===== config.mk =====
export PLATFORM = ihp-sg13g2
export DESIGN_NAME = if_prefetch_stage
export DESIGN_NICKNAME = d
export VERILOG_FILES = /design/src/rtl/if_prefetch_stage.sv
export SDC_FILE = /design/constraint.sdc
export NUM_CORES = 1
export LEC_CHECK = 0
export ABC_CLOCK_PERIOD_IN_PS = 1410
export CAP_MARGIN = 40
export CORE_MARGIN = 20
export CORE_UTILIZATION = 62
export CTS_CLUSTER_SIZE = 5
export DETAILED_ROUTE_END_ITERATION = 12
export DONT_BUFFER_PORTS = 1
export GPL_ROUTABILITY_DRIVEN = 1
export PLACE_DENSITY = 0.91
export SETUP_SLACK_MARGIN = 0.2
export SLEW_MARGIN = 15
export SYNTH_ARGS = -nofsm -noshare
export SYNTH_HDL_FRONTEND = slang
export SYNTH_SLANG_ARGS = --single-unit

===== constraint.sdc =====
create_clock -name clk -period 1.41 [get_ports clk]
set_input_delay 0.0705 -clock clk [delete_from_list [all_inputs] [get_ports clk]]
set_output_delay 0.0705 -clock clk [all_outputs]
set_load 0.01 [all_outputs]

===== src/rtl/if_prefetch_stage.sv =====
// -----------------------------------------------------------------------------
// if_prefetch_stage
// Instruction-fetch prefetch stage. Streams sequential word addresses to the
// instruction memory and buffers the returned instructions in a small FIFO
// that decode consumes from the head.
//
// Ports
//   clk                 single clock, all state on the rising edge
//   rst                 asynchronous active-high reset
//   hazard_detected_in  decode freeze: head held, no pop (prefetch continues)
//   br_taken            redirect: flush queue, drop in-flight data, refetch
//   br_target           redirect word address
//   imem_req/imem_addr  fetch request and its word address (combinational)
//   imem_ready          memory accepts the request this cycle
//   imem_rdata          instruction, valid one cycle after acceptance
//   if_valid            queue head holds an instruction
//   if_instr/if_pc      head instruction and its word address (zero if empty)
//   if_pc_plus1         if_pc + 1 modulo 2^16
// -----------------------------------------------------------------------------
module if_prefetch_stage #(
    parameter int          DEPTH    = 4,
    parameter logic [15:0] RESET_PC = 16'h0000
) (
    input  logic        clk,
    input  logic        rst,
    input  logic        hazard_detected_in,
    input  logic        br_taken,
    input  logic [15:0] br_target,
    output logic        imem_req,
    output logic [15:0] imem_addr,
    input  logic        imem_ready,
    input  logic [15:0] imem_rdata,
    output logic        if_valid,
    output logic [15:0] if_instr,
    output logic [15:0] if_pc,
    output logic [15:0] if_pc_plus1
);

    localparam int PW = $clog2(DEPTH);
    localparam int CW = PW + 1;

    // Queue storage is pure data and carries no reset; r_count gates its use.
    logic [15:0]   r_instr_q [DEPTH];
    logic [15:0]   r_pc_q    [DEPTH];
    logic [PW-1:0] r_head;
    logic [PW-1:0] r_tail;
    logic [CW-1:0] r_count;
    logic [15:0]   r_fetch_pc;

    // Request stage -> response stage: one outstanding request at most.
    logic          vld_p1;
    logic [15:0]   r_inflight_pc_p1;

    logic [CW:0]   w_used;
    logic          w_accept;
    logic          w_push;
    logic          w_pop;

    function automatic logic [PW-1:0] ptr_inc(input logic [PW-1:0] p);
        return p + PW'(1);
    endfunction

    // Credits: queued entries plus the outstanding response must leave room,
    // so every accepted request is guaranteed a slot when its data returns.
    assign w_used    = {1'b0, r_count} + {{CW{1'b0}}, vld_p1};
    assign imem_req  = !rst && !br_taken && (w_used < (CW+1)'(DEPTH));
    assign imem_addr = r_fetch_pc;
    assign w_accept  = imem_req && imem_ready;

    // A redirect discards the response arriving in the same cycle.
    assign w_push    = vld_p1 && !br_taken;
    assign w_pop     = if_valid && !hazard_detected_in && !br_taken;

    assign if_valid    = (r_count != '0);
    assign if_instr    = if_valid ? r_instr_q[r_head] : 16'h0000;
    assign if_pc       = if_valid ? r_pc_q[r_head]    : 16'h0000;
    assign if_pc_plus1 = if_pc + 16'd1;

    // ---- control: fetch pointer, outstanding flag, queue pointers ----
    always_ff @(posedge clk or posedge rst) begin
        if (rst) begin
            r_fetch_pc <= RESET_PC;
            vld_p1     <= 1'b0;
            r_head     <= '0;
            r_tail     <= '0;
            r_count    <= '0;
        end else if (br_taken) begin
            r_fetch_pc <= br_target;
            vld_p1     <= 1'b0;
            r_head     <= '0;
            r_tail     <= '0;
            r_count    <= '0;
        end else begin
            vld_p1 <= w_accept;
            if (w_accept) begin
                r_fetch_pc <= r_fetch_pc + 16'd1;
            end
            if (w_push) begin
                r_tail <= ptr_inc(r_tail);
            end
            if (w_pop) begin
                r_head <= ptr_inc(r_head);
            end
            if (w_push && !w_pop) begin
                r_count <= r_count + CW'(1);
            end else if (!w_push && w_pop) begin
                r_count <= r_count - CW'(1);
            end
        end
    end

    // ---- data: address of the outstanding request, queue payload ----
    always_ff @(posedge clk) begin
        if (w_accept) begin
            r_inflight_pc_p1 <= r_fetch_pc;
        end
        if (w_push) begin
            r_instr_q[r_tail] <= imem_rdata;
            r_pc_q[r_tail]    <= r_inflight_pc_p1;
        end
    end

endmodule


### Word level (Yosys, flattened, before mapping)

Memories as Yosys holds them, arrays and structs flattened.
Cells that the tools add are included.

| storage, ports and cells | value |
|---|---|
| bits in registers | 40 |
| latch bits | 0 |
| memory bits (writable) | 128 |
| memory bits (read-only) | 0 |
| input port bits | 37 |
| output and inout port bits | 66 |
| word-level logic and storage cells | 48 |
| memories | 2 |

| cells by class | value |
|---|---|
| add/subtract/negate cells | 7 |
| multiply operators | 0 |
| div/mod/pow operators | 0 |
| $lt $le $gt $ge | 1 |
| eq/ne operators | 0 |
| shift operators | 0 |
| mux-type cells | 14 |
| bitwise operators | 0 |
| reduce and logical (&&, ||, !) cells | 18 |

Memories:

| memory | words | bits a word | read ports | clocked after Yosys merged registers in | wr ports | RTL line | RTL |
|---|---|---|---|---|---|---|---|
| r_instr_q | 4 | 16 | 1 | 0 | 1 | 43 | `logic [15:0] r_instr_q [DEPTH];` |
| r_pc_q | 4 | 16 | 1 | 0 | 1 | 44 | `logic [15:0] r_pc_q [DEPTH];` |

Operator list:

| operator | number |
|---|---|
| $mux 16 | 4 |
| $add 16x1->16 const B | 2 |
| $mux 3 | 3 |
| $logic_and 1x1->1 | 8 |
| $mux 2 | 4 |
| $reduce_bool 2->1 | 3 |
| $reduce_bool 3->1 | 2 |
| $logic_not 1->1 | 5 |
| $add 2x1->2 const B | 2 |
| $add 3x1->4 | 1 |
| $lt 4x3->1 const B | 1 |
| $add 3x1->3 const B | 1 |
| $mux 1 | 3 |
| $sub 3x1->3 const B | 1 |

### Logic depth before layout (Yosys ltp)

Gate-level depths: netlist (run 1).

| logic depth | value |
|---|---|
| depth after elaboration | 7 |
| depth in mapped cells | 9 |
| depth with buffers taken out | 7 |

### Least setup slack after synthesis (run 1)

OpenSTA, ideal clock, no wires.

| timing path | value |
|---|---|
| path kind | reg-to-output |
| start point | register r_head[0] |
| end point | output if_pc_plus1[14] |
| arrival | 1.236 ns |
| data required time | 1.340 ns |
| slack | 0.104 ns |
| stages on the path, launching flop included | 9 |
| path buffers | 3 |
| cells stage by stage | dfrbpq_1 -> buf_16 -> mux4_1 -> and2_1 -> buf_2 -> nand4_1 -> buf_8 -> nor4_2 -> mux2_1 |

| between the ends | value |
|---|---|
| word-level cells in the longest chain between the ends | 3 |

RTL lines:

| item | RTL line | RTL |
|---|---|---|
| from (decl) | 45 | `logic [PW-1:0] r_head;` |
| from (signal assigned) | 102 | `r_head <= ptr_inc(r_head);` |
| $mem_v2 4x16 | n/a |  |
| $mux 16 | 76 | `assign if_pc = if_valid ? r_pc_q[r_head] : 16'h0000;` |
| named net if_pc[2] | 35 | `output logic [15:0] if_pc,` |
| $add 16x1->16 | 77 | `assign if_pc_plus1 = if_pc + 16'd1;` |
| to (decl) | 36 | `output logic [15:0] if_pc_plus1` |

The timed path passes the listed nets, and every way through them passes these cells.

### Final worst setup path (run 1)

| timing path | value |
|---|---|
| start point | register r_head[1] |
| end point | output if_pc_plus1[8] |

| between the ends | value |
|---|---|
| word-level cells in the longest chain between the ends | 3 |

RTL lines:

| item | RTL line |
|---|---|
| $mem_v2 4x16 | n/a |
| $mux 16 | 76 |
| $add 16x1->16 | 77 |

Every way passes these cells.

==> results_dict.tcl, run 1 <==
set metrics [dict create \
    status "finished, violations left" \
    violations "fanout limit, setup timing" \
    synthTopCellsByCount "dfrbpq_1 (168), mux2_1 (140), nand2_1 (37)" \
    detail-route-antenna-nets 0 \
    diodes 0 \
    worstMarginPinSlew_ns 0.291 \
    crit_type "reg2out" \
    grt_pass1_vias 6609 \
    synth_comb_area_leader "multiplexers" \
    ctsRootBufferMaster "buf_8" \
    rows 39 \
    synth_compound_gate_area_share 0.0307 \
    maxSlewHeadroom 0.884 \
    drc 0 \
    crit_slowest_cell "mux4_1" \
    cpPeakStageDelay_ns 0.22 \
    cts.sinks 168 \
    drv_cap 0 \
    tap_cells 0 \
    synth_area_sq_um 14700 \
    required_ns 1.34 \
    hpwl_um 21300 \
    r2r_setup_slack_ns 0.13 \
    cts_buffers 49 \
    synthSimpleGateAreaFrac 0.0875 \
    setup_viol 36 \
    gp_congestion 0.505 \
    crit_path_end_kind "output port" \
    via_per_inst 7.55 \
    fp.coreArea_sq_um 22600 \
    crit_chain "buf_8, buf_8, mux4_1, buf_2, buf_8, nand4_1, buf_2, o21ai_1, a21oi_2" \
    synth_top_area_share 0.562 \
    avgSynthCellArea_sq_um 23.8 \
    cts_tree "done" \
    ir_worst_vdd_mv 7.12 \
    clock_skew_ns 0.0148 \
    synthXorXnorAreaFrac 0.0178 \
    port_buffers 0 \
    die_area_sq_um 37500 \
    drtIter0Drc 890 \
    die_h_um 194 \
    grt_use_total 0.135 \
    stdcell_area_sq_um 19600 \
    grt-ovfl-total 0 \
    grt_pass1_wl_um 54900 \
    yosys.area.top_type "dfrbpq_1" \
    initial_core_util 0.649 \
    finalMaxSlewViolations 0 \
    path_common_cell "buf_8" \
    post-place-ws_ns 0.0185 \
    grt_max_degree 27 \
    wl_per_cell_um 45.5 \
    p_leak_nw 404 \
    cts_max_level 5 \
    muxShareOfSynthArea 0.260 \
    p_per_area_nw_per_um2 753 \
    clkTransAtPathRegs_ns 0.03 \
    synth-main-ff-cell "dfrbpq_1" \
    synthToLayoutAreaGrowth_pct 33.7 \
    critPathArrivalTime_ns 1.75 \
    final_util 0.868 \
    netlist_instances 616 \
    yosys_warnings 1 \
    yosysSeqAreaShare 0.562 \
    ys_types 35 \
    hold_path_class "in2reg" \
    nFillCells 540 \
    dr.pass1.iters 5 \
    layout.nets 992 \
    clock.fmax_ghz 0.548 \
    post-route-period-util 1.29 \
    period_needed_ns 1.82 \
    yosysMostFrequentCell "dfrbpq_1" \
    dieWidth_um 194 \
    power_mw 14.8 \
    path_max_fanout 8 \
    yosys_register_bits 168 \
    hold_violations 0 \
    clk_path_buf_depth 3 \
    start_kind "register" \
    vias 7267 \
    drive_gt1_frac 0.226 \
    ys_top_cells_by_area "dfrbpq_1 (56%), mux2_1 (17%), mux4_1 (8.6%)" \
    pin_count 103 \
    routed_wirelength_um 43700 \
    insertion_delay_ns 0.38 \
    antenna_found_initial 0 \
    rsz0062_at_grt "yes" \
    placed_area_sq_um 16000 \
    fanout_violations 1 \
    holdWs_ns 0.0728 \
    setup_ws_ns -0.415 \
]
## per-layer routing
metal   global-route usage  routed length [um]
Metal4              0.0266                6880
Metal5            0.000284                 121
Metal3               0.170               15400
Metal2               0.367               21400
## critical path, delay by kind of cell, from the launching register on
family	cells	cell delay (ns)
buffers and inverters	5	0.50
AO/OA/AOI/OAI	2	0.29
multiplexers	1	0.22
flip-flops	1	0.20
AND/OR/NAND/NOR	1	0.16
## logic make-up (layout without fill, tap and decap cells)
group,count (synthesis),count (layout)
AO/OA/AOI/OAI,47,47
XOR/XNOR,18,18
buffers and inverters,66,269
flip-flops,168,168
multiplexers,174,174
other,1,144
AND/OR/NAND/NOR,142,142
## sequential cells by signal, summed over array words and instances, names as in the netlist
name and count:
vld_p1 1, r_tail 2, r_head 2, r_inflight_pc_p1 16, imem_addr 16, r_instr_q 64, r_pc_q 64, r_count 3
## repair_timing
| action | in CTS | in global routing |
|---|---|---|
| gates resized for setup | 90 | 98 |
| hold buffers | 38 | 0 |
| hold endpoints to repair | 89 | 0 |
| setup buffers | 27 | 30 |
| endpoints found under the setup margin | 98 | 187 |
| pin swaps | 17 | 53 |
## final timing paths
kind | start | end | cells after the start
max | r_head[1] | if_pc_plus1[8] | 9
min | rst | vld_p1 | 5
max reg2reg | imem_addr[0] | imem_addr[14] | 7
min reg2reg | r_instr_q[3][9] | r_instr_q[3][9] | 1
max in group asynchronous | rst | imem_addr[2] | 3
min in group asynchronous | rst | imem_addr[7] | 2
## layout make-up
class,count,area [sq um],share of cell area
tie cells,144,1050,0.0533
inverters,25,167,0.00852
clock inverters,8,43.5,0.00222
multi-input cells,381,5970,0.305
clock buffers,50,1510,0.0772
flip-flops and latches,168,8250,0.421
repair buffers,186,2600,0.133
## power breakdown
group | switching [mW] | internal [mW] | total, mW
logic | 0.901 | 1.04 | 1.94
registers | 0.394 | 7.23 | 7.62
clock network | 1.79 | 3.39 | 5.19
total | 3.09 | 11.7 | 14.8
## stage by stage
step           setup TNS [ns]  std cells
5_1_grt                 -9.09        962
2_1_floorplan               0        759
6_report                -6.72        962
4_1_cts                 -3.20        928
3_5_place_dp                0        805
3_3_place_gp                0        805
## placed cells by master (no fill, tap or decap), drive strengths merged, types with 2 or more instances in the layout
cell type,n
nor3,13
tiehi,144
nand2,37
and3,3
nor4,4
dfrbpq,168
nand4,8
o21ai,28
nand3,12
nand3b,2
buf,198
xor2,8
nor2,25
a21oi,8
mux2,141
a22oi,10
xnor2,10
or3,2
and2,33
dlygate4sd3,38
mux4,33
inv,33
(Power assumes the default switching activity.)
==> run 2: changes to the inputs <==
--- a/config.mk
+++ b/config.mk
@@ -5,6 +5,7 @@
 export SDC_FILE = /design/constraint.sdc
 export NUM_CORES = 1
 export LEC_CHECK = 0
+export ABC_AREA = 1
 export ABC_CLOCK_PERIOD_IN_PS = 1410
 export CAP_MARGIN = 40
 export CORE_MARGIN = 20
@@ -12,9 +13,8 @@
 export CTS_CLUSTER_SIZE = 5
 export DETAILED_ROUTE_END_ITERATION = 12
 export DONT_BUFFER_PORTS = 1
-export GPL_ROUTABILITY_DRIVEN = 1
 export PLACE_DENSITY = 0.91
-export SETUP_SLACK_MARGIN = 0.2
+export SETUP_SLACK_MARGIN = 0.3
 export SLEW_MARGIN = 15
 export SYNTH_ARGS = -nofsm -noshare
 export SYNTH_HDL_FRONTEND = slang
==> run 2 against run 1 <==
Effect of this change: highest routed layer unchanged; largest power group unchanged; the flow still finishes with violations (fanout limit, setup timing); non-clock buffer count rose by 172; area after synthesis is 0.89% higher; worst setup slack got worse by 0.53 ns; sequential power grew 8.3%; clock power grew 4.6%; maximum frequency fell by 23%; critical endpoint is now if_pc_plus1[14]; total power grew 44%; critical path type unchanged.
==> results_dict.tcl, run 2 <==
set metrics [dict create \
    grt_pass1_vias 8744 \
    avgSynthCellArea_sq_um 15.3 \
    r2r_setup_slack_ns -0.65 \
    post-route-period-util 1.67 \
    antenna_found_initial 0 \
    ys_top_cells_by_area "dfrbpq_1 (56%), o21ai_1 (11%), nand2_1 (9.0%)" \
    gp_congestion 0.548 \
    initial_core_util 0.635 \
    period_needed_ns 2.36 \
    ir_worst_vdd_mv 31.0 \
    netlist_instances 964 \
    setup_ws_ns -0.948 \
    maxSlewHeadroom 0.879 \
    clk_path_buf_depth 3 \
    insertion_delay_ns 0.39 \
    synth-main-ff-cell "dfrbpq_1" \
    hpwl_um 22100 \
    yosys_register_bits 168 \
    power_mw 21.2 \
    synth_area_sq_um 14800 \
    die_h_um 194 \
    yosys_warnings 1 \
    tap_cells 0 \
    required_ns 1.34 \
    dp_cells 1238 \
    ctsRootBufferMaster "buf_8" \
    wl_per_cell_um 45.2 \
    routed_wirelength_um 66000 \
    path_max_fanout 8 \
    drv_cap 0 \
    wl_metal4_um 15800 \
    grt_use_total 0.152 \
    drive_gt1_frac 0.249 \
    ys_types 30 \
    cts_buffers 49 \
    clkTransAtPathRegs_ns 0.03 \
    grt_max_degree 23 \
    hold_path_class "in2reg" \
    instances_no_fill 1459 \
    synthToLayoutAreaGrowth_pct 55.1 \
    r2r-start "imem_addr[0]" \
    crit_type "reg2out" \
    largestRegisters "r_instr_q (64), r_pc_q (64)" \
    pin_count 103 \
    layout_common_cells "o21ai_1 (186), dfrbpq_1 (160), buf_1 (149)" \
    dieWidth_um 194 \
    synthTopCellsByCount "o21ai_1 (186), nand2_1 (184), dfrbpq_1 (168)" \
    nFillCells 138 \
    fanout_violations 1 \
    crit_path_end_kind "output port" \
    start_kind "register" \
    status "finished, violations left" \
    hold_violations 0 \
    yosys.area.top_type "dfrbpq_1" \
    yosysMostFrequentCell "o21ai_1" \
    p_per_area_nw_per_um2 926 \
    synth_top_area_share 0.557 \
    critPathArrivalTime_ns 2.29 \
    via_per_inst 7.74 \
    clock_skew_ns 0.0142 \
    violations "fanout limit, setup timing" \
    endpoint "if_pc_plus1[14]" \
    finalMaxSlewViolations 0 \
    clock.fmax_ghz 0.424 \
    cts_max_level 5 \
    mostFrequentLayoutCell "o21ai_1" \
    fp.coreArea_sq_um 23300 \
    port_buffers 0 \
    p_leak_nw 357 \
    drc 0 \
    vias 11300 \
    rsz0062_at_grt "yes" \
    drtIter0Drc 1957 \
    die_area_sq_um 37800 \
    layout.nets 1490 \
    cts_tree "done" \
    reg2reg_depth 11 \
    r2r-end "imem_addr[15]" \
    cts.sinks 168 \
    grt_pass1_wl_um 65800 \
    setup_viol 75 \
    diodes 0 \
    crit_start "r_head[0]" \
    grt-ovfl-total 0 \
    dr.pass1.iters 5 \
    yosysSeqAreaShare 0.557 \
    worstMarginPinSlew_ns 0.302 \
    wl_metal3_um 23900 \
    rows 40 \
    post-place-ws_ns -0.236 \
    detail-route-antenna-nets 0 \
    metal2_length_um 25800 \
]
==> run 2: worst min path at each step <==
stage                              from             to  slack (ns)  cells past startpoint
after floorplan            br_target[1]   imem_addr[1]        0.18                      2
after global placement         br_taken   imem_addr[1]        0.16                      1
after detailed placement       br_taken   imem_addr[1]        0.16                      1
after CTS                  br_target[1]   imem_addr[1]        0.17                      3
after global routing      br_target[14]  imem_addr[14]        0.21                      3
final                      br_target[8]   imem_addr[8]        0.22                      3
==> run 2: timing repair <==
action	CTS	global route
endpoints found under the setup margin	194	217
hold buffers	36	0
hold endpoints to repair	92	0
setup buffers	56	69
gates resized for setup	175	277
pin swaps	44	68
==> run 2: layout make-up <==
type | count | area, sq um | share of cell area
Clock inverter | 8 | 43.5 | 0.00190
Inverter | 100 | 644 | 0.0281
Sequential cell | 168 | 8240 | 0.359
Tie cell | 144 | 1050 | 0.0456
Clock buffer | 49 | 1500 | 0.0656
Timing Repair Buffer | 358 | 5450 | 0.238
Multi-Input combinational cell | 632 | 6000 | 0.262
==> run 2: routing by layer <==
metal / up-vias / GRT usage / share of wire
Metal4: 100 / 0.0416 / 0.24
Metal2: 5332 / 0.405 / 0.39
Metal5: - / 0 / 0.0080
Metal1: 4143 / - / -
Metal3: 1715 / 0.192 / 0.36
==> run 2: per-stage QoR <==
stage                     utilization  instance area (sq um)  TNS (ns)  hold slack (ns)
after global routing            0.984                  22900    -29.67            0.214
after CTS                       0.870                  20300    -10.17            0.165
final                           0.984                  22900    -26.91            0.221
after detailed placement        0.725                  16900     -1.60            0.161
after global placement          0.725                  16900    -0.933            0.160
after floorplan                     -                  16000    -0.935            0.176
==> run 2: power breakdown <==
group          total, mW  internal (mW)  switching, mW
Combinational       7.56           3.29           4.27
Sequential          8.25           7.67          0.578
Clock               5.43           3.40           2.04
==> run 2: critical path, cell delays in order, from the launching register on <==
cell      delay [ns]
dfrbpq_2        0.22
buf_8           0.10
inv_8           0.04
buf_16          0.07
buf_2           0.10
buf_16          0.09
buf_16          0.07
buf_4           0.08
buf_2           0.09
a21oi_1         0.11
o21ai_1         0.11
a21oi_2         0.13
inv_1           0.07
nor3_2          0.16
buf_2           0.13
nand4_1         0.13
nand2_1         0.11
nand2_2         0.08
==> run 2: cells by family after synthesis <==
kind of cell / synth area share
buffers and inverters: 0.0704
AO/OA/AOI/OAI: 0.174
AND/OR/NAND/NOR: 0.184
other: 0.000491
multiplexers: 0.00123
flip-flops: 0.557
XOR/XNOR: 0.0128
==> run 3: changes to the inputs <==
==> constraint.sdc (replaced) <==
create_clock -name clk -period 1.41 [get_ports clk]
set_input_delay 0.0705 -clock clk [delete_from_list [all_inputs] [get_ports clk]]
set_output_delay 0.0705 -clock clk [all_outputs]
set_load 0.02 [all_outputs]
==> run 3 against run 2 <==
Effect of this change: the run now fails in global routing (5_1_grt); synthesized cell count did not move; area after synthesis did not move.
==> results_dict.tcl, run 3 <==
set metrics [dict create \
    synthTopCellsByCount "o21ai_1 (186), nand2_1 (184), dfrbpq_1 (168)" \
    ys_types 30 \
    cts_max_level 5 \
    haltStage "global routing (5_1_grt)" \
    rows 40 \
    yosysMostFrequentCell "o21ai_1" \
    synth-main-ff-cell "dfrbpq_1" \
    yosysSeqAreaShare 0.557 \
    ctsRootBufferMaster "buf_8" \
    grt-worst-endpoint "if_pc_plus1[14]" \
    clk_path_buf_depth 3 \
    firstError "[ERROR DPL-0038] Utilization greater than 100%, impossible to legalize" \
    port_buffers 0 \
    ys_top_cells_by_area "dfrbpq_1 (56%), o21ai_1 (11%), nand2_1 (9.0%)" \
    status "did not finish" \
    cts.sinks 168 \
    grt_max_degree 23 \
    netlist_instances 964 \
    synth_top_area_share 0.557 \
    avgSynthCellArea_sq_um 15.3 \
    dp_cells 1244 \
    cts_buffers 49 \
    worstEndpointType "top-level output" \
    yosys_register_bits 168 \
    gp_congestion 0.573 \
    post-place-ws_ns -0.321 \
    pin_count 103 \
    die_h_um 194 \
    hpwl_um 22800 \
    yosys.area.top_type "dfrbpq_1" \
    initial_core_util 0.635 \
    yosys_warnings 1 \
    synth_area_sq_um 14800 \
    dieWidth_um 194 \
]
-- run 3: cell counts after synthesis --
No cell type changed its count.
-- run 3: timing repair --
action,CTS
hold buffers,36
pin swaps,44
resized for setup,210
hold endpoints to repair,92
setup buffers,74
endpoints found under the setup margin,208
-- run 3: logic make-up after synthesis --
family          Yosys count  synth area share
buf+inv                 163            0.0704
compound gates          279             0.174
flops                   168             0.557
mux                       1           0.00123
other cells               1          0.000491
simple gates            339             0.184
xor+xnor                 13            0.0128
-- run 3: per-stage QoR --
step / hold WS, ns / area (sq um)
3_3_place_gp: 0.162 / 17100
4_1_cts: 0.159 / 21100
3_5_place_dp: 0.163 / 17100
2_1_floorplan: 0.176 / 16000
==> run 4: changes to the inputs <==
--- a/config.mk
+++ b/config.mk
@@ -9,12 +9,10 @@
 export ABC_CLOCK_PERIOD_IN_PS = 1410
 export CAP_MARGIN = 40
 export CORE_MARGIN = 20
-export CORE_UTILIZATION = 62
-export CTS_CLUSTER_SIZE = 5
+export CORE_UTILIZATION = 40
 export DETAILED_ROUTE_END_ITERATION = 12
 export DONT_BUFFER_PORTS = 1
-export PLACE_DENSITY = 0.91
-export SETUP_SLACK_MARGIN = 0.3
+export PLACE_DENSITY_LB_ADDON = 0.15
 export SLEW_MARGIN = 15
 export SYNTH_ARGS = -nofsm -noshare
 export SYNTH_HDL_FRONTEND = slang
==> run 4 against run 3 <==
Effect of this change: the flow now finishes, with violations (fanout limit, setup timing).
==> results_dict.tcl, run 4 (same netlist as run 2, synthesis figures left out) <==
set metrics [dict create \
    dieWidth_um 232 \
    grt-ovfl-total 0 \
    maxSlewHeadroom 0.901 \
    rows 50 \
    dr.pass1.iters 4 \
    synthToLayoutAreaGrowth_pct 42.9 \
    power_mw 19.9 \
    clock.fmax_ghz 0.489 \
    cts_max_level 5 \
    p_leak_nw 1110 \
    cts.sinks 168 \
    placed_area_sq_um 17200 \
    drtIter0Drc 307 \
    grt_use_total 0.0761 \
    cp_top_family "simple AND/OR/NAND/NOR gates" \
    wl_per_cell_um 22.4 \
    drv_cap 0 \
    nFillCells 1933 \
    grt_pass1_vias 7675 \
    cpPeakStageDelay_ns 0.19 \
    fp.coreArea_sq_um 36300 \
    cts_buffers 49 \
    port_buffers 0 \
    setup_ws_ns -0.637 \
    mostFrequentLayoutCell "o21ai_1" \
    violations "fanout limit, setup timing" \
    clkTransAtPathRegs_ns 0.03 \
    final_util 0.582 \
    post-place-ws_ns -0.231 \
    rsz0062_at_grt "yes" \
    insertion_delay_ns 0.38 \
    crit_slowest_cell "dfrbpq_2" \
    die_area_sq_um 53900 \
    layout_common_cells "o21ai_1 (186), nand2_1 (167), dfrbpq_1 (161)" \
    cp_num_buf_inv 5 \
    start_kind "register" \
    crit_type "reg2out" \
    detail-route-antenna-nets 0 \
    grt_max_degree 22 \
    via_per_inst 5.32 \
    setup_viol 47 \
    worstMarginPinSlew_ns 0.247 \
    gp_congestion 0.521 \
    ctsRootBufferMaster "buf_8" \
    vias 7468 \
    post-route-period-util 1.45 \
    hold_violations 0 \
    tap_cells 0 \
    setup_tns_ns -11.31 \
    routed_wirelength_um 31400 \
    period_needed_ns 2.05 \
    largestRegisters "r_instr_q (64), r_pc_q (64)" \
    grt_pass1_wl_um 48500 \
    p_per_area_nw_per_um2 942 \
    path_common_cell "nand3_1" \
    hpwl_um 22800 \
    path_max_fanout 8 \
    required_ns 1.34 \
    antenna_found_initial 0 \
    initial_core_util 0.408 \
    crit_chain "buf_8, inv_8, nand2_2, nand3_1, nand2_2, nor2b_2, nand3_1, buf_1, nor2_2, nand3_1, nor2_2, nand4_1, buf_2, nor3_2, xor2_1, buf_2" \
    die_h_um 232 \
    layout.nets 1434 \
    drive_gt1_frac 0.191 \
    stdcell_area_sq_um 21100 \
    cts_tree "done" \
    pin_count 103 \
    clock_skew_ns 0.0172 \
    diodes 0 \
    hold_path_class "in2reg" \
    finalMaxSlewViolations 0 \
    drc 0 \
    status "finished, violations left" \
    fanout_violations 1 \
    clk_path_buf_depth 3 \
    crit_path_end_kind "output port" \
    ir_worst_vdd_mv 26.0 \
    critPathArrivalTime_ns 1.98 \
]
## run 4: what timing repair did
item	4_1_cts	5_1_grt
setup buffers	52	29
hold endpoints to repair	90	0
gates resized for setup	144	105
pin swaps	29	33
hold buffers	37	0
setup endpoints to repair	49	141
## run 4: final cells by class
type,instances,area [sq um],share of cell area
clock inverters,8,43.5,0.00206
tie cells,144,1050,0.0494
inverters,100,606,0.0287
multi-input cells,632,5800,0.275
flip-flops and latches,168,8240,0.390
clock buffers,49,1500,0.0712
repair buffers,302,3890,0.184
## run 4: report_power, final
| group | internal, mW | switching [mW] |
|---|---|---|
| Sequential | 7.67 | 0.314 |
| Clock | 3.38 | 1.57 |
| Combinational | 3.56 | 3.40 |
## run 4: worst reg2reg max path, stage by stage (launching register included)
cell      delay (ns)
dfrbpq_2        0.18
nand3_1         0.11
nor2_2          0.08
nand3_1         0.11
nor2_2          0.07
nand3_1         0.15
nor2_2          0.08
nand3_1         0.14
nor2_2          0.09
nand3_1         0.13
xnor2_1         0.13
o21ai_1         0.10
## run 4: through the flow
step	std cells	hold slack (ns)
3_3_place_gp	1272	0.161
3_5_place_dp	1272	0.166
6_report	1403	0.181
2_1_floorplan	1107	0.176
4_1_cts	1399	0.167
5_1_grt	1403	0.138
## run 4: worst paths after layout
check	start	end	slack, ns	cells after the start
max in group asynchronous	rst	r_head[1]	0.55	4
min in group asynchronous	rst	imem_addr[4]	0.27	2
max	r_head[0]	if_pc_plus1[13]	-0.64	16
min reg2reg	r_instr_q[1][15]	r_instr_q[1][15]	0.28	2
max reg2reg	imem_addr[0]	imem_addr[15]	-0.12	11
min	br_target[0]	imem_addr[0]	0.18	3
## run 4: per-layer routing
metal | wire (um) | track usage
Metal5 | 6 | 0
Metal4 | 402 | 0
Metal3 | 14500 | 0.129
Metal2 | 16500 | 0.181
